==> src/rtl/cpu_pkg.sv <==
// cpu_pkg: definitions shared by the program loader and the control unit.
//   - opcode_e     : instruction opcodes held in word[15:12]
//   - OP_HALT      : opcode that terminates a program image
//   - OP_MAX_VALID : highest opcode the control unit decodes
//   - LoaderState  : program_loader FSM states
// No ports; import with `import cpu_pkg::*;`.
package cpu_pkg;

    typedef enum logic [3:0] {
        NOOP  = 4'h0,
        STORE = 4'h1,
        LOAD  = 4'h2,
        ADD   = 4'h3,
        SUB   = 4'h4,
        HALT  = 4'h5
    } opcode_e;

    localparam logic [3:0] OP_HALT      = 4'(HALT);
    localparam logic [3:0] OP_MAX_VALID = 4'(HALT);

    typedef enum logic [2:0] {
        LD_IDLE,
        LD_HI,
        LD_LO,
        LD_WRITE,
        LD_FINISH,
        LD_RUN,
        LD_ERROR
    } LoaderState;

    function automatic logic opcode_is_valid(input logic [3:0] op);
        return op <= OP_MAX_VALID;
    endfunction

endpackage

==> src/rtl/byte_pair_assembler.sv <==
// byte_pair_assembler: packs two stream bytes (high byte first) into a 16-bit word.
// Ports:
//   clk_i, rst_i : clock, asynchronous active-high reset (clears both bytes)
//   cap_hi_i     : load byte_i into word[15:8]
//   cap_lo_i     : load byte_i into word[7:0]
//   byte_i       : incoming stream byte
//   word_o       : assembled word, held until overwritten
module byte_pair_assembler (
    input  logic        clk_i,
    input  logic        rst_i,
    input  logic        cap_hi_i,
    input  logic        cap_lo_i,
    input  logic [7:0]  byte_i,
    output logic [15:0] word_o
);

    logic [7:0] hi_q, hi_d;
    logic [7:0] lo_q, lo_d;

    always_comb begin
        hi_d = cap_hi_i ? byte_i : hi_q;
        lo_d = cap_lo_i ? byte_i : lo_q;
    end

    always_ff @(posedge clk_i or posedge rst_i) begin
        if (rst_i) begin
            hi_q <= '0;
            lo_q <= '0;
        end else begin
            hi_q <= hi_d;
            lo_q <= lo_d;
        end
    end

    assign word_o = {hi_q, lo_q};

endmodule

==> src/rtl/program_loader.sv <==
// program_loader: loads a byte stream into instruction memory and holds the CPU in reset
// until a program ending in HALT has been written.
// Ports:
//   Clk, Reset         : clock, asynchronous active-high reset
//   Start              : pulse that begins a load (ignored while Busy)
//   In_data/In_valid   : byte stream in, high byte of each word first
//   In_ready           : byte accepted on In_valid && In_ready
//   I_wr/I_addr/I_wdata: instruction memory write port
//   Cpu_ResetN         : registered active-low processor reset
//   Busy, Done, Err    : session status (Done is a one-cycle pulse, Err a level)
//   Word_count         : words written in the current session
// Build option: define LOADER_OPCODE_CHECK_EN to reject words with opcodes above HALT.
module program_loader
    import cpu_pkg::*;
#(
    parameter int unsigned ADDR_W = 7
) (
    input  logic              Clk,
    input  logic              Reset,
    input  logic              Start,
    input  logic [7:0]        In_data,
    input  logic              In_valid,
    output logic              In_ready,
    output logic              I_wr,
    output logic [ADDR_W-1:0] I_addr,
    output logic [15:0]       I_wdata,
    output logic              Cpu_ResetN,
    output logic              Busy,
    output logic              Done,
    output logic              Err,
    output logic [ADDR_W:0]   Word_count
);

    localparam logic [ADDR_W-1:0] ADDR_LAST = '1;

    LoaderState        state_q, state_d;
    logic [ADDR_W-1:0] addr_q, addr_d;
    logic [ADDR_W:0]   count_q, count_d;
    logic              resetn_q, resetn_d;

    logic [15:0] word;
    logic        hs;
    logic        word_ok;
    logic        is_halt;
    logic        last_addr;
    logic        wr_en;
    logic        start_session;

    assign hs        = In_valid && In_ready;
    assign is_halt   = (word[15:12] == OP_HALT);
    assign last_addr = (addr_q == ADDR_LAST);
`ifdef LOADER_OPCODE_CHECK_EN
    assign word_ok   = opcode_is_valid(word[15:12]);
`else
    assign word_ok   = 1'b1;
`endif
    assign wr_en         = (state_q == LD_WRITE) && word_ok;
    assign start_session = Start &&
                           (state_q == LD_IDLE || state_q == LD_RUN || state_q == LD_ERROR);

    byte_pair_assembler u_asm (
        .clk_i    (Clk),
        .rst_i    (Reset),
        .cap_hi_i (state_q == LD_HI && hs),
        .cap_lo_i (state_q == LD_LO && hs),
        .byte_i   (In_data),
        .word_o   (word)
    );

    // State and datapath registers
    always_ff @(posedge Clk or posedge Reset) begin
        if (Reset) begin
            state_q  <= LD_IDLE;
            addr_q   <= '0;
            count_q  <= '0;
            resetn_q <= 1'b0;
        end else begin
            state_q  <= state_d;
            addr_q   <= addr_d;
            count_q  <= count_d;
            resetn_q <= resetn_d;
        end
    end

    // Next state
    always_comb begin
        state_d = state_q;
        case (state_q)
            LD_IDLE, LD_RUN, LD_ERROR: if (Start) state_d = LD_HI;
            LD_HI:     if (hs) state_d = LD_LO;
            LD_LO:     if (hs) state_d = LD_WRITE;
            LD_WRITE: begin
                if (!word_ok)       state_d = LD_ERROR;
                else if (is_halt)   state_d = LD_FINISH;
                else if (last_addr) state_d = LD_ERROR;
                else                state_d = LD_HI;
            end
            LD_FINISH: state_d = LD_RUN;
            default:   state_d = LD_IDLE;
        endcase
    end

    // Counters; the address saturates at the last word instead of wrapping.
    always_comb begin
        addr_d  = addr_q;
        count_d = count_q;
        if (start_session) begin
            addr_d  = '0;
            count_d = '0;
        end else if (wr_en) begin
            count_d = count_q + 1'b1;
            if (!last_addr) addr_d = addr_q + 1'b1;
        end
    end

    // CPU reset released from a flop so it cannot glitch on state decode.
    assign resetn_d = (state_d == LD_RUN);

    // Outputs
    always_comb begin
        In_ready   = (state_q == LD_HI) || (state_q == LD_LO);
        I_wr       = wr_en;
        I_addr     = addr_q;
        I_wdata    = word;
        Busy       = (state_q == LD_HI) || (state_q == LD_LO) ||
                     (state_q == LD_WRITE) || (state_q == LD_FINISH);
        Done       = (state_q == LD_FINISH);
        Err        = (state_q == LD_ERROR);
        Cpu_ResetN = resetn_q;
        Word_count = count_q;
    end

endmodule
==> config.mk <==
export PLATFORM = asap7
export DESIGN_NAME = program_loader
export DESIGN_NICKNAME = d
export VERILOG_FILES = /design/src/rtl/cpu_pkg.sv /design/src/rtl/byte_pair_assembler.sv /design/src/rtl/program_loader.sv
export SDC_FILE = /design/constraint.sdc
export NUM_CORES = 1
export LEC_CHECK = 0
export BUFFER_PORTS_ARGS = -buffer_cell BUFx2_ASAP7_75t_R
export CORE_AREA = 1.2 1.2 8.8 9
export CORNER = TC
export DETAILED_ROUTE_END_ITERATION = 8
export DIE_AREA = 0 0 10 10.2
export GPL_TIMING_DRIVEN = 0
export PLACE_DENSITY = 0.82
export SLEW_MARGIN = 20
export SYNTH_ARGS = -nofsm -noshare
export SYNTH_HDL_FRONTEND = slang
export SYNTH_SLANG_ARGS = --single-unit
==> constraint.sdc <==
# times in ps, capacitances in fF
create_clock -name Clk -period 224 [get_ports Clk]
set_input_delay 33.6 -clock Clk [delete_from_list [all_inputs] [get_ports Clk]]
set_output_delay 33.6 -clock Clk [all_outputs]
set_load 1 [all_outputs]
==> asap7_excerpts/config.mk <==
# Some lines of asap7/config.mk
# A value set with ?= is a default, which the design's own settings replace.
export DONT_USE_CELLS          = *x1p*_ASAP7* *xp*_ASAP7*
export DONT_USE_CELLS          += SDF* ICG*
export IO_PLACER_H             ?= M4
export IO_PLACER_V             ?= M5
export PLACE_DENSITY ?= 0.60
export MIN_ROUTING_LAYER       ?= M2
export MIN_CLK_ROUTING_LAYER   ?= M4
export MAX_ROUTING_LAYER       ?= M7
==> asap7_excerpts/tech.lef <==
# Some lines of asap7/lef/asap7_tech_1x_201209.lef
LAYER M1
  TYPE ROUTING ;
  DIRECTION VERTICAL ;
  PITCH 0.036 ;
  WIDTH 0.018 ;
END M1
LAYER M2
  TYPE ROUTING ;
  DIRECTION HORIZONTAL ;
  WIDTH 0.018 ;
  PITCH 0.045 0.036 ;
END M2
LAYER M3
  TYPE ROUTING ;
  DIRECTION VERTICAL ;
  PITCH 0.036 ;
  WIDTH 0.018 ;
END M3
LAYER M4
  TYPE ROUTING ;
  DIRECTION HORIZONTAL ;
  PITCH 0.048 ;
  WIDTH 0.024 ;
END M4
LAYER M5
  TYPE ROUTING ;
  DIRECTION VERTICAL ;
  PITCH 0.048 ;
  WIDTH 0.024 ;
END M5
LAYER M6
  TYPE ROUTING ;
  DIRECTION HORIZONTAL ;
  PITCH 0.064 ;
  WIDTH 0.032 ;
END M6
LAYER M7
  TYPE ROUTING ;
  DIRECTION VERTICAL ;
  PITCH 0.064 ;
  WIDTH 0.032 ;
  TYPE ROUTING ;
  DIRECTION VERTICAL ;
END M7
# Some lines of asap7/lef/asap7sc7p5t_28_R_1x_220121a.lef
SITE asap7sc7p5t
  CLASS CORE ;
  SIZE 0.054 BY 0.270 ;
END asap7sc7p5t
==> asap7_excerpts/setRC.tcl <==
# Some lines of asap7/setRC.tcl
# Resistance in kohm and capacitance in fF, per um of wire. Final timing uses extracted values instead.
set_layer_rc -layer M2 -resistance 4.62311E-02 -capacitance 1.84542E-01
set_layer_rc -layer M3 -resistance 3.63251E-02 -capacitance 1.53955E-01
set_layer_rc -layer M4 -resistance 2.03083E-02 -capacitance 1.89434E-01
set_layer_rc -layer M5 -resistance 1.93005E-02 -capacitance 1.71593E-01
set_layer_rc -layer M6 -resistance 1.18619E-02 -capacitance 1.76146E-01
set_layer_rc -layer M7 -resistance 1.25311E-02 -capacitance 1.47030E-01
set_wire_rc -signal -resistance 3.23151E-02 -capacitance 1.73323E-01
set_wire_rc -clock -resistance 5.13971E-02 -capacitance 1.44549E-01
==> asap7_excerpts/cells.lib <==
/* Parts of the Liberty data used for synthesis and timing (excerpt, values as in the source).
   Cells: for some kinds of gate, the type with the most instances after synthesis of run 1. It also
   covers part of the worst setup path after layout of run 1. Delay tables are given for some arcs
   of that path, cut to the rows and columns near its slews and loads. The other tables are samples,
   cut to their first index points. All files have the units and conditions of the first. Everything
   else is left out. */
/* asap7/lib/NLDM/asap7sc7p5t_AO_RVT_TT_nldm_211120.lib.gz */
library (asap7sc7p5t_AO_RVT_TT_nldm_211120) {
  delay_model : table_lookup;
  capacitive_load_unit (1,ff);
  leakage_power_unit : "1pW";
  time_unit : "1ps";
  voltage_unit : "1V";
  input_threshold_pct_fall : 50;
  input_threshold_pct_rise : 50;
  nom_temperature : 25;
  nom_voltage : 0.7;
  output_threshold_pct_fall : 50;
  output_threshold_pct_rise : 50;
  slew_lower_threshold_pct_fall : 10;
  slew_lower_threshold_pct_rise : 10;
  slew_upper_threshold_pct_fall : 90;
  slew_upper_threshold_pct_rise : 90;
  operating_conditions (PVT_0P7V_25C) {
    process : 1;
    temperature : 25;
    voltage : 0.7;
  }
  cell (AO21x1_ASAP7_75t_R) {
    area : 0.08748;
    leakage_power () {
      value : 121.333;
    }
    pin (Y) {
      direction : output;
      function : "(A1 * A2) + (B)";
    }
    pin (A1) {
      direction : input;
      capacitance : 0.556025;
    }
    pin (A2) {
      direction : input;
      capacitance : 0.57002;
    }
    pin (B) {
      direction : input;
      capacitance : 0.570737;
    }
  }
}
/* asap7/lib/NLDM/asap7sc7p5t_INVBUF_RVT_TT_nldm_220122.lib.gz */
library (asap7sc7p5t_INVBUF_RVT_TT_nldm_211120) {
  lu_table_template (delay_template_7x7_x1) {
    variable_1 : input_net_transition;
    variable_2 : total_output_net_capacitance;
  }
  cell (BUFx2_ASAP7_75t_R) {
    area : 0.0729;
    pin (Y) {
      direction : output;
      function : "A";
      timing () {
        related_pin : "A";
        timing_sense : positive_unate;
        timing_type : combinational;
        cell_fall (delay_template_7x7_x1) {
          index_1 ("10, 20, 40, 80");
          index_2 ("1.44, 2.88");
          values ( \
            "20.1543, 23.2247", \
            "23.8343, 26.8191", \
            "30.2713, 33.4216", \
            "39.1506, 42.5447" \
          );
        }
      }
    }
    pin (A) {
      direction : input;
      capacitance : 0.534279;
    }
  }
  cell (INVx1_ASAP7_75t_R) {
    area : 0.04374;
    leakage_power () {
      value : 51.1588;
    }
    pin (Y) {
      direction : output;
      function : "!A";
    }
    pin (A) {
      direction : input;
      capacitance : 0.619928;
    }
  }
  cell (INVx3_ASAP7_75t_R) {
    area : 0.0729;
    pin (Y) {
      direction : output;
      function : "!A";
      timing () {
        related_pin : "A";
        timing_sense : negative_unate;
        timing_type : combinational;
        cell_fall (delay_template_7x7_x1) {
          index_1 ("20, 40");
          index_2 ("2.88, 5.76, 11.52");
          values ( \
            "10.9878, 14.9703, 21.4408", \
            "14.5221, 19.9901, 28.1584" \
          );
        }
      }
    }
    pin (A) {
      direction : input;
      capacitance : 1.76686;
    }
  }
}
/* asap7/lib/NLDM/asap7sc7p5t_OA_RVT_TT_nldm_211120.lib.gz */
library (asap7sc7p5t_OA_RVT_TT_nldm_211120) {
  power_lut_template (power_template_7x7_x1) {
    variable_1 : input_transition_time;
    variable_2 : total_output_net_capacitance;
  }
  cell (OA21x2_ASAP7_75t_R) {
    area : 0.10206;
    leakage_power () {
      value : 177.822;
    }
    pin (Y) {
      direction : output;
      function : "(A1 * B) + (A2 * B)";
      internal_power () {
        related_pin : "B";
        when : "(!A1 * A2)";
        rise_power (power_template_7x7_x1) {
          index_1 ("5, 10");
          index_2 ("1.44, 2.88, 5.76");
          values ( \
            "0.171632, 0.179926, 0.188341", \
            "0.167973, 0.176017, 0.184647" \
          );
        }
      }
    }
    pin (A1) {
      direction : input;
      capacitance : 0.554684;
    }
    pin (A2) {
      direction : input;
      capacitance : 0.584891;
    }
    pin (B) {
      direction : input;
      capacitance : 0.572654;
    }
  }
}
/* asap7/lib/NLDM/asap7sc7p5t_SEQ_RVT_TT_nldm_220123.lib */
library (asap7sc7p5t_SEQ_RVT_TT_nldm_220123) {
  lu_table_template (delay_template_7x7) {
    variable_1 : input_net_transition;
    variable_2 : total_output_net_capacitance;
  }
  power_lut_template (passive_power_template_7x1) {
    variable_1 : input_transition_time;
  }
  cell (DFFASRHQNx1_ASAP7_75t_R) {
    area : 0.37908;
    leakage_power () {
      value : 288.555;
    }
    pin (QN) {
      direction : output;
      function : "IQN";
      timing () {
        related_pin : "CLK";
        timing_sense : non_unate;
        timing_type : rising_edge;
        cell_rise (delay_template_7x7) {
          index_1 ("20, 40");
          index_2 ("1.44, 2.88");
          values ( \
            "61.5683, 70.0939", \
            "67.1315, 75.668" \
          );
        }
      }
    }
    pin (CLK) {
      direction : input;
      capacitance : 0.462899;
      internal_power () {
        when : "(!D * !RESETN * !SETN * !QN)";
        rise_power (passive_power_template_7x1) {
          index_1 ("5, 10, 20");
          values ( \
            "0.267014, 0.264108, 0.259228" \
          );
        }
      }
    }
    pin (D) {
      direction : input;
      capacitance : 0.561679;
    }
    pin (RESETN) {
      direction : input;
      capacitance : 0.73979;
    }
    pin (SETN) {
      direction : input;
      capacitance : 1.07945;
    }
    ff (IQN,IQNN) {
      clear : "!SETN";
      clocked_on : "CLK";
      next_state : "!D";
      preset : "!RESETN";
    }
  }
}
/* asap7/lib/NLDM/asap7sc7p5t_SIMPLE_RVT_TT_nldm_211120.lib.gz */
library (asap7sc7p5t_SIMPLE_RVT_TT_nldm_211120) {
  lu_table_template (delay_template_7x7_x1) {
    variable_1 : input_net_transition;
    variable_2 : total_output_net_capacitance;
  }
  cell (NAND2x1_ASAP7_75t_R) {
    area : 0.08748;
    leakage_power () {
      value : 91.2355;
    }
    pin (Y) {
      direction : output;
      function : "(!A) + (!B)";
    }
    pin (A) {
      direction : input;
      capacitance : 0.990183;
    }
    pin (B) {
      direction : input;
      capacitance : 0.990331;
    }
  }
  cell (NAND2x2_ASAP7_75t_R) {
    area : 0.1458;
    pin (Y) {
      direction : output;
      function : "(!A) + (!B)";
      timing () {
        related_pin : "A";
        timing_sense : negative_unate;
        timing_type : combinational;
        cell_rise (delay_template_7x7_x1) {
          index_1 ("20, 40");
          index_2 ("2.88, 5.76");
          values ( \
            "18.69, 24.5359", \
            "25.2834, 32.0861" \
          );
        }
      }
    }
    pin (A) {
      direction : input;
      capacitance : 1.92205;
    }
    pin (B) {
      direction : input;
      capacitance : 2.03952;
    }
  }
  cell (NOR2x1_ASAP7_75t_R) {
    area : 0.08748;
    pin (Y) {
      direction : output;
      function : "(!A * !B)";
      timing () {
        related_pin : "A";
        timing_sense : negative_unate;
        timing_type : combinational;
        cell_fall (delay_template_7x7_x1) {
          index_1 ("20, 40, 80");
          index_2 ("2.88, 5.76");
          values ( \
            "21.2972, 30.6636", \
            "28.065, 37.7846", \
            "37.7984, 50.833" \
          );
        }
      }
    }
    pin (A) {
      direction : input;
      capacitance : 1.00136;
    }
    pin (B) {
      direction : input;
      capacitance : 1.01718;
    }
  }
}
Use of the excerpt's cells after synthesis of run 1 --
Cells by type:
- INVx1 | count 39, area of all instances 1.706 sq um
- DFFASRHQNx1 | count 35, area of all instances 13.268 sq um
- OA21x2 | count 21, area of all instances 2.143 sq um
- NAND2x1 | count 13, area of all instances 1.137 sq um
- AO21x1 | count 11, area of all instances 0.962 sq um
- NOR2x1 | count 5, area of all instances 0.437 sq um
- NAND2x2 | count 1, area of all instances 0.146 sq um
- INVx3 | count 1, area of all instances 0.073 sq um
- types not in the excerpt (21) | count 71, area of all instances 7.275 sq um
- total | count 197, area of all instances 27.148 sq um

Slew, load and delay along the final worst setup path of run 1 --
Loads are pin plus wire capacitance. Wire resistance can move a delay away from a plain table lookup.
Start of the path: path type reg-to-output, launch clock arrival 51.6 ps
Arcs:
- DFFASRHQNx1 | arc CLK to QN, edges rise to rise, wire delay to the input 0.0 ps, slew at the input 30.4 ps, load capacitance 2.22 fF, arc delay 69.0 ps
- NOR2x1 | arc A to Y, edges rise to fall, wire delay to the input 0.1 ps, slew at the input 33.7 ps, load capacitance 4.21 fF, arc delay 30.1 ps
- NAND2x2 | arc A to Y, edges fall to rise, wire delay to the input 0.8 ps, slew at the input 38.3 ps, load capacitance 3.09 fF, arc delay 25.1 ps
- INVx3 | arc A to Y, edges rise to fall, wire delay to the input 0.5 ps, slew at the input 26.5 ps, load capacitance 8.52 fF, arc delay 19.4 ps
- BUFx2 | arc A to Y, edges fall to fall, wire delay to the input 0.5 ps, slew at the input 26.3 ps, load capacitance 1.12 fF, arc delay 25.1 ps
End of the path: arrival 222.3 ps, required time 190.4 ps, slack -31.9 ps

==> results of run 1 <==
==> cell type report <==
class | instances | area, sq um | area share, %
tie cells | 35 | 1.53 | 3.99
well taps | 56 | 1.63 | 4.26
multi-input cells | 115 | 12.1 | 31.4
repair buffers | 75 | 6.56 | 17.1
repair inverters | 1 | 0.0583 | 0.152
clock buffers | 6 | 0.437 | 1.14
plain buffers | 5 | 0.846 | 2.20
inverters | 41 | 1.97 | 5.13
flip-flops and latches | 35 | 13.3 | 34.6
==> repair_timing <==
action | 4_1_cts | 5_1_grt
hold endpoints to repair | 0 | 4
hold buffers | 0 | 4
gates resized for setup | 19 | 18
setup endpoints to repair | 32 | 40
cloned | 2 | 0
setup buffers | 17 | 6
pin swaps | 19 | 8
==> cells by family (layout without fill, tap and decap cells) <==
group                  count (synthesis)  in the layout  share of synthesized area, %
AND/OR/NAND/NOR                       61             62                          20.4
AO/OA/AOI/OAI                         49             49                          18.9
buffers and inverters                 47            128                          9.34
flip-flops                            35             35                          48.9
XOR/XNOR                               4              4                          2.36
other                                  1             35                         0.161
==> registers in the layout, summed over array words and instances (netlist names) <==
signal,cells
u_asm.lo_q,8
Word_count,8
state_q,3
Cpu_ResetN,1
u_asm.hi_q,8
I_addr,7
==> how the worst min path moves through the flow <==
stage	slack (ps)	endpoint	cells past startpoint	from
after floorplan	44	u_asm.lo_q[0]$_DFFE_PP0P_	1	In_data[0]
after global placement	62	u_asm.lo_q[0]$_DFFE_PP0P_	2	In_data[0]
after detailed placement	62	u_asm.lo_q[0]$_DFFE_PP0P_	2	In_data[0]
after CTS	2	u_asm.lo_q[0]$_DFFE_PP0P_	2	In_data[0]
after global routing	-0.8	u_asm.lo_q[2]$_DFFE_PP0P_	2	In_data[2]
final	2	u_asm.lo_q[2]$_DFFE_PP0P_	2	In_data[2]
==> per-layer routing <==
layer / routed length (microns) / vias to the layer above
M1: - / 834
M2: 196 / 1222
M3: 286 / 162
M4: 47 / 43
M5: 31 / 0
M6: 0 / 0
M7: 0 / -
==> power by group through the flow <==
| stage | clock network [mW] | logic [mW] | registers, mW |
|---|---|---|---|
| 3_5_place_dp | 0 | 0.423 | 0.301 |
| 6_report | 0.0837 | 0.544 | 0.296 |
| 2_1_floorplan | 0 | 0.317 | 0.296 |
| 5_1_grt | 0.0883 | 0.572 | 0.301 |
| 4_1_cts | 0.0838 | 0.520 | 0.291 |
| 3_3_place_gp | 0 | 0.421 | 0.300 |
==> through the flow <==
| step | setup slack (ps) | instance area [sq um] | utilization (%) |
|---|---|---|---|
| floorplan | -10.5 | 28.7 | - |
| global placement | -23.6 | 33.8 | 59.6 |
| detailed placement | -23.7 | 33.8 | 59.6 |
| CTS | -29.9 | 36.9 | 65.1 |
| global route | -40.6 | 38.4 | 67.6 |
| finish | -31.9 | 38.4 | 67.6 |
==> layout by cell type, fill, tap and decap left out, types with 3 or more instances in the layout <==
master	n
INVx2_ASAP7_75t_R	5
DFFASRHQNx1_ASAP7_75t_R	35
AND2x2_ASAP7_75t_R	6
OR2x2_ASAP7_75t_R	8
OR3x1_ASAP7_75t_R	9
BUFx2_ASAP7_75t_R	54
OR4x1_ASAP7_75t_R	4
AO21x1_ASAP7_75t_R	10
NAND2x1_ASAP7_75t_R	3
NAND2x2_ASAP7_75t_R	12
INVx1_ASAP7_75t_R	33
AND3x1_ASAP7_75t_R	10
AOI21x1_ASAP7_75t_R	4
OA211x2_ASAP7_75t_R	3
OA21x2_ASAP7_75t_R	21
TIEHIx1_ASAP7_75t_R	35
NOR2x1_ASAP7_75t_R	5
XNOR2x2_ASAP7_75t_R	3
BUFx12f_ASAP7_75t_R	3
BUFx3_ASAP7_75t_R	19
BUFx6f_ASAP7_75t_R	10
INVx3_ASAP7_75t_R	4
OAI21x1_ASAP7_75t_R	6
==> flow_metrics.env, run 1 <==
export IMPL_most_repeated_cell_in_the_gate_level_netlist_after_synthesis="INVx1_ASAP7_75t_R"
export IMPL_die_height_microns=10.2
export IMPL_global_route_wire_length_before_repair_microns=893
export IMPL_worstSkewPairLatency_ps=52
export IMPL_first_drt_pass_iteration_count=2
export IMPL_detailedPlacementHpwl_microns=384
export IMPL_numClockSinks=35
export IMPL_worst_setup_path_startpoint="state_q[0]$_DFF_PP0_"
export IMPL_port_buffers=48
export IMPL_setup_worst_path_end="I_wr"
export IMPL_final_cells=369
export IMPL_rel_slew_slack_pct=52.8
export IMPL_cell_internal_pwr_mw=0.580
export IMPL_clock_power_share_pct=9.1
export IMPL_final_layout_size_suffix_gt1_share_pct=48.9
export IMPL_cp_start_kind="flip-flop"
export IMPL_path_clk_slew_ps=30
export IMPL_hold_class="input pin to flip-flop"
export IMPL_ys_seq_area_share_pct=48.9
export IMPL_synthDominantAreaCellType="DFFASRHQNx1_ASAP7_75t_R"
export IMPL_hold_violations=0
export IMPL_syn_inst=197
export IMPL_netlist_area_sq_um=27.1
export IMPL_synth_distinct_cells=29
export IMPL_finalSetupViolCount=34
export IMPL_place_congestion=0.561
export IMPL_outcome="complete, but fails checks"
export IMPL_floorplan_rows=28
export IMPL_grt_setup_unrepaired="yes"
export IMPL_clock_fmax_mhz=3910
export IMPL_final_nets=326
export IMPL_insertedDiodeCount=0
export IMPL_avgViaCountPerCell=6.13
export IMPL_cell_count_along_the_critical_path=4
export IMPL_routed_wire_length_microns=561
export IMPL_synth_area_per_cell_sq_um=0.138
export IMPL_crit_path_cell_trace="NOR2x1 > NAND2x2 > INVx3 > BUFx2"
export IMPL_layout_setup_ws_ps=-31.9
export IMPL_cp_required_ps=190
export IMPL_rrSetupSlack_ps=-17
export IMPL_drt_initial_drc_count=48
export IMPL_failed_checks="setup timing"
export IMPL_num_io_pins=49
export IMPL_dominantRegCellSynth="DFFASRHQNx1_ASAP7_75t_R"
export IMPL_die_area_sq_um=102
export IMPL_critPathMaxStageDelay_ps=69
export IMPL_wl_per_cell_microns=1.52
export IMPL_flow_area_growth_from_synthesis_pct=41.3
export IMPL_cts_buffers=5
export IMPL_route_vias_total=2261
export IMPL_power_net_switching_mw=0.344
export IMPL_synth_area_leaders="DFFASRHQNx1_ASAP7_75t_R 49%, OA21x2_ASAP7_75t_R 7.9%, INVx1_ASAP7_75t_R 6.3%"
export IMPL_dpl_cell_count=335
export IMPL_comb_power_share_pct=58.9
export IMPL_endpoint_kind="output pin"
export IMPL_totalPowerFinal_mw=0.924
export IMPL_first_global_vias=1991
export IMPL_cp_max_fo=10
export IMPL_clock_tree_htree_level_count=2
export IMPL_final_max_slew_violation_count=0
export IMPL_grt_busiest_layer="M2"
export IMPL_power_density_nw_per_um2=24100
export IMPL_drv_max_cap_violation_count=0
export IMPL_clock_tree_skew_after_final_layout_ps=5.02
export IMPL_synth_seq_cells=35
export IMPL_worst_reg2reg_endpoint="u_asm.lo_q[1]$_DFFE_PP0P_"
export IMPL_coreArea_sq_um=56.7
export IMPL_netlist_area_leader_share_pct=48.9
export IMPL_grt_start_max_net_pins=36
export IMPL_max_slew_worst_pin_slew_ps=151
export IMPL_netlist_top_cells_count="39 x INVx1_ASAP7_75t_R, 35 x DFFASRHQNx1_ASAP7_75t_R, 21 x OA21x2_ASAP7_75t_R"
export IMPL_remaining_drc_errors=0
export IMPL_yosysWarnings=1
export IMPL_grt_usage_pct=6.86
export IMPL_cts_path_max_buffers=2
export IMPL_grt_m4_usage_pct=2.23
export IMPL_die_width_microns=10
export IMPL_critical_path_buf_inv_count=2
export IMPL_leakage_nw=32.5
export IMPL_crit_path_top_delay_cell="DFFASRHQNx1_ASAP7_75t_R"
export IMPL_final_clock_period_utilization_by_the_worst_path_pct=114
export IMPL_timing_critical_path_arrival_ps=222
export IMPL_seq_power_share_pct=32.0
export IMPL_hold_ws_ps=2.01
export IMPL_setup_worst_path_class="flip-flop to output pin"
export IMPL_finalSetupTns_ps=-475
export IMPL_globalRoutem2Util_pct=14.6
export IMPL_switching_share_pct=37.2
export IMPL_clk_root_buf="BUFx2_ASAP7_75t_R"
export IMPL_ant_nets=0
export IMPL_number_of_fill_cells_in_the_layout=293
export IMPL_timing_reg2reg_worst_path_depth=8
export IMPL_clock_tree_from_tritoncts="built"
export IMPL_ir_worst_vdd_v=0.00545
export IMPL_floorplan_initialDensity_pct=47.8
export IMPL_grt_remaining_overflow=0
export IMPL_grt_use_m3_pct=13.8
export IMPL_async_set_or_reset_register_ratio_after_synthesis_pct=100
export IMPL_timing_critical_path_max_delay_family="flip-flops"
export IMPL_final_critical_path_time_including_i_o_delays_and_setup_ps=256
export IMPL_r2r_start="state_q[0]$_DFF_PP0_"
No activity file was read; power rests on OpenSTA's default activity.
==> run 2, diff against run 1 <==
CORE_AREA = 1.2 1.2 8.4 9.4   (was 1.2 1.2 8.8 9)
DIE_AREA = 0 0 9.6 10.6   (was 0 0 10 10.2)
==> run 2 against run 1 <==
  * The run still ends with setup timing unresolved
  * Sequential power hardly changed
  * Final cell count is 3.8% higher
  * Clock skew rose by 0.44 ps
  * Via count grew 0.44%
  * Utilization rose by 3.7 points
  * Sequential share of layout area shrank 1.3 points
  * Critical path depth stayed put
  * Critical path type unchanged
  * Critical endpoint is now In_ready
  * Largest cell class unchanged
  * Largest power group unchanged
==> flow_metrics.env, run 2 (synthesis gave the netlist of run 1 again) <==
export IMPL_outcome="complete, but fails checks"
export IMPL_failed_checks="setup timing"
export IMPL_cp_start_kind="flip-flop"
export IMPL_final_design_area_no_fill_sq_um=39.8
export IMPL_die_area_sq_um=102
export IMPL_most_frequent_standard_cell_in_the_layout_excluding_fill_and_tap_cells="BUFx2_ASAP7_75t_R"
export IMPL_grt_usage_pct=7.21
export IMPL_grt_start_max_net_pins=36
export IMPL_first_drt_pass_iteration_count=2
export IMPL_drv_max_cap_violation_count=0
export IMPL_numClockSinks=35
export IMPL_ant_nets=0
export IMPL_cp_required_ps=190
export IMPL_die_height_microns=10.6
export IMPL_critPathMaxStageDelay_ps=74
export IMPL_max_slew_worst_pin_slew_ps=150
export IMPL_clock_fmax_mhz=3840
export IMPL_remaining_drc_errors=0
export IMPL_critical_path_buf_inv_count=2
export IMPL_dp_worst_setup_slack_ps=-24.1
export IMPL_leakage_nw=34.2
export IMPL_final_critical_path_time_including_i_o_delays_and_setup_ps=261
export IMPL_cp_max_fo=6
export IMPL_mostFrequentLayoutCells="55 x BUFx2_ASAP7_75t_R, 35 x DFFASRHQNx1_ASAP7_75t_R, 35 x TIEHIx1_ASAP7_75t_R"
export IMPL_finalSetupViolCount=39
export IMPL_path_clk_slew_ps=35
export IMPL_clock_tree_from_tritoncts="built"
export IMPL_final_max_slew_violation_count=0
export IMPL_timing_critical_path_arrival_ps=227
export IMPL_wl_per_cell_microns=1.62
export IMPL_layout_setup_ws_ps=-36.6
export IMPL_crit_path_cell_trace="BUFx6f > XOR2x2 > AND2x2 > BUFx3"
export IMPL_final_cells=383
export IMPL_finalSetupTns_ps=-979
export IMPL_cts_buffers=5
export IMPL_worstSkewPairLatency_ps=53
export IMPL_final_layout_size_suffix_gt1_share_pct=49.2
export IMPL_ir_worst_vdd_v=0.00617
export IMPL_clock_tree_skew_after_final_layout_ps=5.46
export IMPL_clk_root_buf="BUFx2_ASAP7_75t_R"
export IMPL_hold_violations=0
export IMPL_dpl_cell_count=337
export IMPL_setup_worst_path_class="flip-flop to output pin"
export IMPL_placed_area_sq_um=33.9
export IMPL_insertedDiodeCount=0
export IMPL_place_congestion=0.539
export IMPL_grt_remaining_overflow=0
export IMPL_floorplan_initialDensity_pct=48.6
export IMPL_power_density_nw_per_um2=25900
export IMPL_grt_setup_unrepaired="yes"
export IMPL_coreArea_sq_um=55.8
export IMPL_floorplan_rows=29
export IMPL_final_clock_period_utilization_by_the_worst_path_pct=116
export IMPL_cts_path_max_buffers=2
export IMPL_avgViaCountPerCell=5.93
export IMPL_endpoint_kind="output pin"
export IMPL_rel_slew_slack_pct=53.1
export IMPL_global_route_wire_length_before_repair_microns=940
export IMPL_num_io_pins=49
export IMPL_detailedPlacementHpwl_microns=402
export IMPL_timing_critical_path_max_delay_family="flip-flops"
export IMPL_hold_class="input pin to asynchronous set/reset pin"
export IMPL_utilization_pct=71.3
export IMPL_flow_area_growth_from_synthesis_pct=46.7
export IMPL_route_vias_total=2271
export IMPL_clock_tree_htree_level_count=2
export IMPL_crit_path_top_delay_cell="DFFASRHQNx1_ASAP7_75t_R"
export IMPL_routed_wire_length_microns=619
export IMPL_first_global_vias=2104
export IMPL_final_nets=336
export IMPL_drt_initial_drc_count=27
export IMPL_port_buffers=48
export IMPL_die_width_microns=9.60
[run 2: cell count changes in the layout (fill, tap and decap cells not counted), sizes merged]
| cell | delta |
|---|---|
| BUF | +11 |
| OR3 | +1 |
[run 2: per-layer routing]
metal  global-route usage [%]  wire, microns  share of wire (%)  vias up
M1                          -              -                  -      858
M2                       13.4            194                 31     1243
M3                       16.1            342                 55      142
M4                       2.87             56                9.0       28
M5                       2.54             25                4.0        0
M6                          0              0                  0        0
M7                          0              0                  0        -
[run 2: final cells by class]
| cell class | count | area [sq um] |
|---|---|---|
| fill | 289 | 16.0 |
| sequential | 35 | 13.3 |
| multi-input combinational | 116 | 12.0 |
| timing repair buffer | 83 | 7.38 |
| inverter | 41 | 1.97 |
| tap | 58 | 1.69 |
| tie | 35 | 1.53 |
| buffer | 6 | 0.991 |
| clock buffer | 8 | 0.977 |
| timing repair inverter | 1 | 0.0583 |
[run 2: stage by stage]
step                hold WS [ps]  total power [mW]
floorplan                   44.3             0.613
global placement            61.6             0.719
detailed placement          62.1             0.725
CTS                        0.972             0.964
global route                11.7              1.07
finish                      10.7              1.03
[run 2: power by group]
part           leakage [nW]  switching, mW  total, mW  internal, mW
registers              5.87         0.0476      0.297         0.250
logic                  27.1          0.253      0.594         0.340
clock network          1.26         0.0633      0.142        0.0785
total                  34.2          0.364       1.03         0.668
[run 2: worst register-to-register path, stage delays in order, from the launching register on]
cell and delay, ps:
DFFASRHQNx1_ASAP7_75t_R 74, BUFx6f_ASAP7_75t_R 28, BUFx3_ASAP7_75t_R 20, BUFx4f_ASAP7_75t_R 17, OR3x1_ASAP7_75t_R 31, BUFx6f_ASAP7_75t_R 23, BUFx12f_ASAP7_75t_R 20, BUFx6f_ASAP7_75t_R 18
OA21x2_ASAP7_75t_R 24
[run 2: worst paths after layout]
path	end	cells after the start	slack, ps	start
min in group Clk	u_asm.lo_q[6]$_DFFE_PP0P_	3	14	In_data[6]
worst min register to register	Word_count[6]$_DFFE_PP0P_	1	61	Word_count[6]$_DFFE_PP0P_
worst max register to register	u_asm.lo_q[3]$_DFFE_PP0P_	8	-34	state_q[1]$_DFF_PP0_
max in group asynchronous	Word_count[7]$_DFFE_PP0P_	2	181	Reset
worst min-delay path	u_asm.hi_q[1]$_DFFE_PP0P_	2	11	Reset
worst max-delay path	In_ready	4	-37	state_q[1]$_DFF_PP0_
[run 2: what timing repair did]
action / 4_1_cts / 5_1_grt
endpoints found under the hold margin: 7 / 1
pin swaps: 13 / 15
gates cloned: 3 / 0
setup buffers: 19 / 8
hold buffers: 7 / 1
setup endpoints to repair: 32 / 43
gates resized for setup: 21 / 22
==> run 3, diff against run 2 <==
BUFFER_PORTS_ARGS = -buffer_cell BUFx4_ASAP7_75t_R   (was -buffer_cell BUFx2_ASAP7_75t_R)
CELL_PAD_IN_SITES_DETAIL_PLACEMENT = 2   (was default)
CELL_PAD_IN_SITES_GLOBAL_PLACEMENT = 2   (was default)
CORE_AREA = 1.2 1.2 10.1 11.2   (was 1.2 1.2 8.4 9.4)
DIE_AREA = 0 0 11.3 12.4   (was 0 0 9.6 10.6)
PLACE_DENSITY = 0.83   (was 0.82)
==> run 3 against run 2 <==
  * The flow still finishes with violations (setup timing)
  * Fmax is 2.1% higher
  * Clock-buffer cell count stayed put
  * Sequential power is 3% lower
  * Die area is 38% higher
  * Register-to-register slack better by 16 ps
  * Setup slack better by 5.4 ps
  * Clock power is 18% lower
  * Utilization is 25 points lower
  * Largest cell class unchanged
  * Sequential cell count stayed put
  * Combinational power is 3.5% higher
==> flow_metrics.env, run 3 (synthesis gave the netlist of run 1 again) <==
export IMPL_outcome="complete, but fails checks"
export IMPL_failed_checks="setup timing"
export IMPL_layout_setup_ws_ps=-31.2
export IMPL_die_height_microns=12.4
export IMPL_floorplan_rows=36
export IMPL_num_io_pins=49
export IMPL_final_max_slew_violation_count=0
export IMPL_worst_reg2reg_endpoint="u_asm.lo_q[0]$_DFFE_PP0P_"
export IMPL_grt_remaining_overflow=0
export IMPL_port_buffers=48
export IMPL_mostFrequentLayoutCells="43 x BUFx4_ASAP7_75t_R, 35 x DFFASRHQNx1_ASAP7_75t_R, 35 x TIEHIx1_ASAP7_75t_R"
export IMPL_routed_wire_length_microns=682
export IMPL_r2r_start="state_q[0]$_DFF_PP0_"
export IMPL_dpl_cell_count=351
export IMPL_clock_fmax_mhz=3920
export IMPL_whs_path_depth=2
export IMPL_place_congestion=0.511
export IMPL_first_global_vias=2147
export IMPL_cp_required_ps=190
export IMPL_clock_tree_htree_level_count=2
export IMPL_finalSetupViolCount=37
export IMPL_cts_path_max_buffers=2
export IMPL_route_vias_total=2123
export IMPL_ant_nets=0
export IMPL_detail_route_wirelength_m2_microns=258
export IMPL_ir_worst_vdd_v=0.00426
export IMPL_placed_area_sq_um=35.7
export IMPL_dp_worst_setup_slack_ps=-24.1
export IMPL_number_of_fill_cells_in_the_layout=584
export IMPL_drv_max_cap_violation_count=0
export IMPL_grt_setup_unrepaired="yes"
export IMPL_first_drt_pass_iteration_count=3
export IMPL_power_density_nw_per_um2=25400
export IMPL_hold_class="input pin to flip-flop"
export IMPL_clk_root_buf="BUFx2_ASAP7_75t_R"
export IMPL_wl_per_cell_microns=1.75
export IMPL_clock_tree_skew_after_final_layout_ps=4.55
export IMPL_cts_buffers=5
export IMPL_max_slew_worst_pin_slew_ps=154
export IMPL_grt_usage_pct=5.96
export IMPL_rel_slew_slack_pct=51.8
export IMPL_numClockSinks=35
export IMPL_finalSetupTns_ps=-499
export IMPL_clock_tree_from_tritoncts="built"
export IMPL_cp_max_fo=7
export IMPL_setup_worst_path_class="flip-flop to output pin"
export IMPL_worstSkewPairLatency_ps=52
export IMPL_global_route_wire_length_before_repair_microns=1050
export IMPL_remaining_drc_errors=0
export IMPL_grt_start_max_net_pins=36
export IMPL_timing_reg2reg_worst_path_depth=8
export IMPL_flow_area_growth_from_synthesis_pct=47.7
export IMPL_rrSetupSlack_ps=-18
export IMPL_final_clock_period_utilization_by_the_worst_path_pct=114
export IMPL_final_cells=390
export IMPL_leakage_nw=35.0
export IMPL_die_area_sq_um=140
export IMPL_hold_start="In_data[4]"
export IMPL_final_nets=329
export IMPL_die_width_microns=11.3
export IMPL_final_design_area_no_fill_sq_um=40.1
export IMPL_insertedDiodeCount=0
export IMPL_most_frequent_standard_cell_in_the_layout_excluding_fill_and_tap_cells="BUFx4_ASAP7_75t_R"
export IMPL_hold_violations=0
export IMPL_detailedPlacementHpwl_microns=473
export IMPL_final_layout_size_suffix_gt1_share_pct=47.8
export IMPL_avgViaCountPerCell=5.44
export IMPL_path_clk_slew_ps=32
export IMPL_cp_start_kind="flip-flop"
export IMPL_drt_initial_drc_count=34
export IMPL_total_m4_wirelength_after_detailed_routing_microns=37
export IMPL_floorplan_initialDensity_pct=31.5
export IMPL_m3_length_microns=362
export IMPL_coreArea_sq_um=86.1
export IMPL_timing_critical_path_arrival_ps=222
export IMPL_utilization_pct=46.6
export IMPL_worst_hold_path_endpoint="u_asm.lo_q[4]$_DFFE_PP0P_"
export IMPL_endpoint_kind="output pin"
export IMPL_final_critical_path_time_including_i_o_delays_and_setup_ps=255
run 3: cell types whose count changed in the layout (fill, tap and decap cells not counted), moves of 2 or more:
cell                 change
NAND2x2_ASAP7_75t_R      -5
BUFx2_ASAP7_75t_R       -49
NAND2x1_ASAP7_75t_R      +5
BUFx3_ASAP7_75t_R        +4
BUFx10_ASAP7_75t_R       -3
BUFx4_ASAP7_75t_R       +43
BUFx8_ASAP7_75t_R        +2
BUFx12f_ASAP7_75t_R      -3
run 3: worst max-delay path by stage:
stage	slack [ps]	endpoint	cells after the start	start
2_1_floorplan	-11	I_addr[2]$_DFFE_PP0P_	5	I_addr[0]$_DFFE_PP0P_
3_3_place_gp	-24	I_addr[2]$_DFFE_PP0P_	4	I_addr[1]$_DFFE_PP0P_
3_5_place_dp	-24	I_addr[2]$_DFFE_PP0P_	4	I_addr[1]$_DFFE_PP0P_
4_1_cts	-45	Busy	4	state_q[0]$_DFF_PP0_
5_1_grt	-40	Busy	4	state_q[1]$_DFF_PP0_
6_report	-31	Busy	4	state_q[1]$_DFF_PP0_
run 3: where the power goes:
group,switching [mW],leakage [nW],internal (mW)
logic,0.255,28.2,0.360
registers,0.0388,5.87,0.250
clock network,0.0603,0.887,0.0568
run 3: per-layer routing:
metal / part of all wire [%] / GRT usage [%] / vias to the layer above
M3: 53 / 13.1 / 76
M2: 38 / 12.1 / 1177
M1: - / - / 842
M5: 3.4 / 1.65 / 0
M4: 5.4 / 2.04 / 28
M6: 0 / 0 / 0
M7: 0 / 0 / -
run 3: layout make-up:
cell class                 instances  area (sq um)  share of cell area (%)
inverter                          41          1.97                    4.91
tap                               72          2.10                    5.24
timing repair inverter             1        0.0583                   0.145
sequential                        35          13.3                    33.1
timing repair buffer              77          7.77                    19.4
multi-input combinational        115          11.7                    29.3
buffer                             6         0.875                    2.18
tie                               35          1.53                    3.82
clock buffer                       8         0.787                    1.96
run 3: critical path, stage by stage (launching register included):
cell and delay, ps:
DFFASRHQNx1_ASAP7_75t_R 70, BUFx6f_ASAP7_75t_R 28, NAND2x2_ASAP7_75t_R 16, XNOR2x2_ASAP7_75t_R 38
BUFx6f_ASAP7_75t_R 17
run 3: per-stage QoR:
step | hold WS (ps) | power [mW]
4_1_cts | 4.69 | 0.985
2_1_floorplan | 44.3 | 0.613
3_5_place_dp | 62.6 | 0.778
5_1_grt | 2.00 | 1.06
6_report | 6.34 | 1.02
3_3_place_gp | 62.6 | 0.768
run 3: repair_timing:
item / CTS / global route
pin swaps: 20 / 6
setup buffers: 16 / 13
endpoints found under the setup margin: 33 / 42
gates resized for setup: 25 / 6
hold buffers: 0 / 0
cloned: 2 / 0
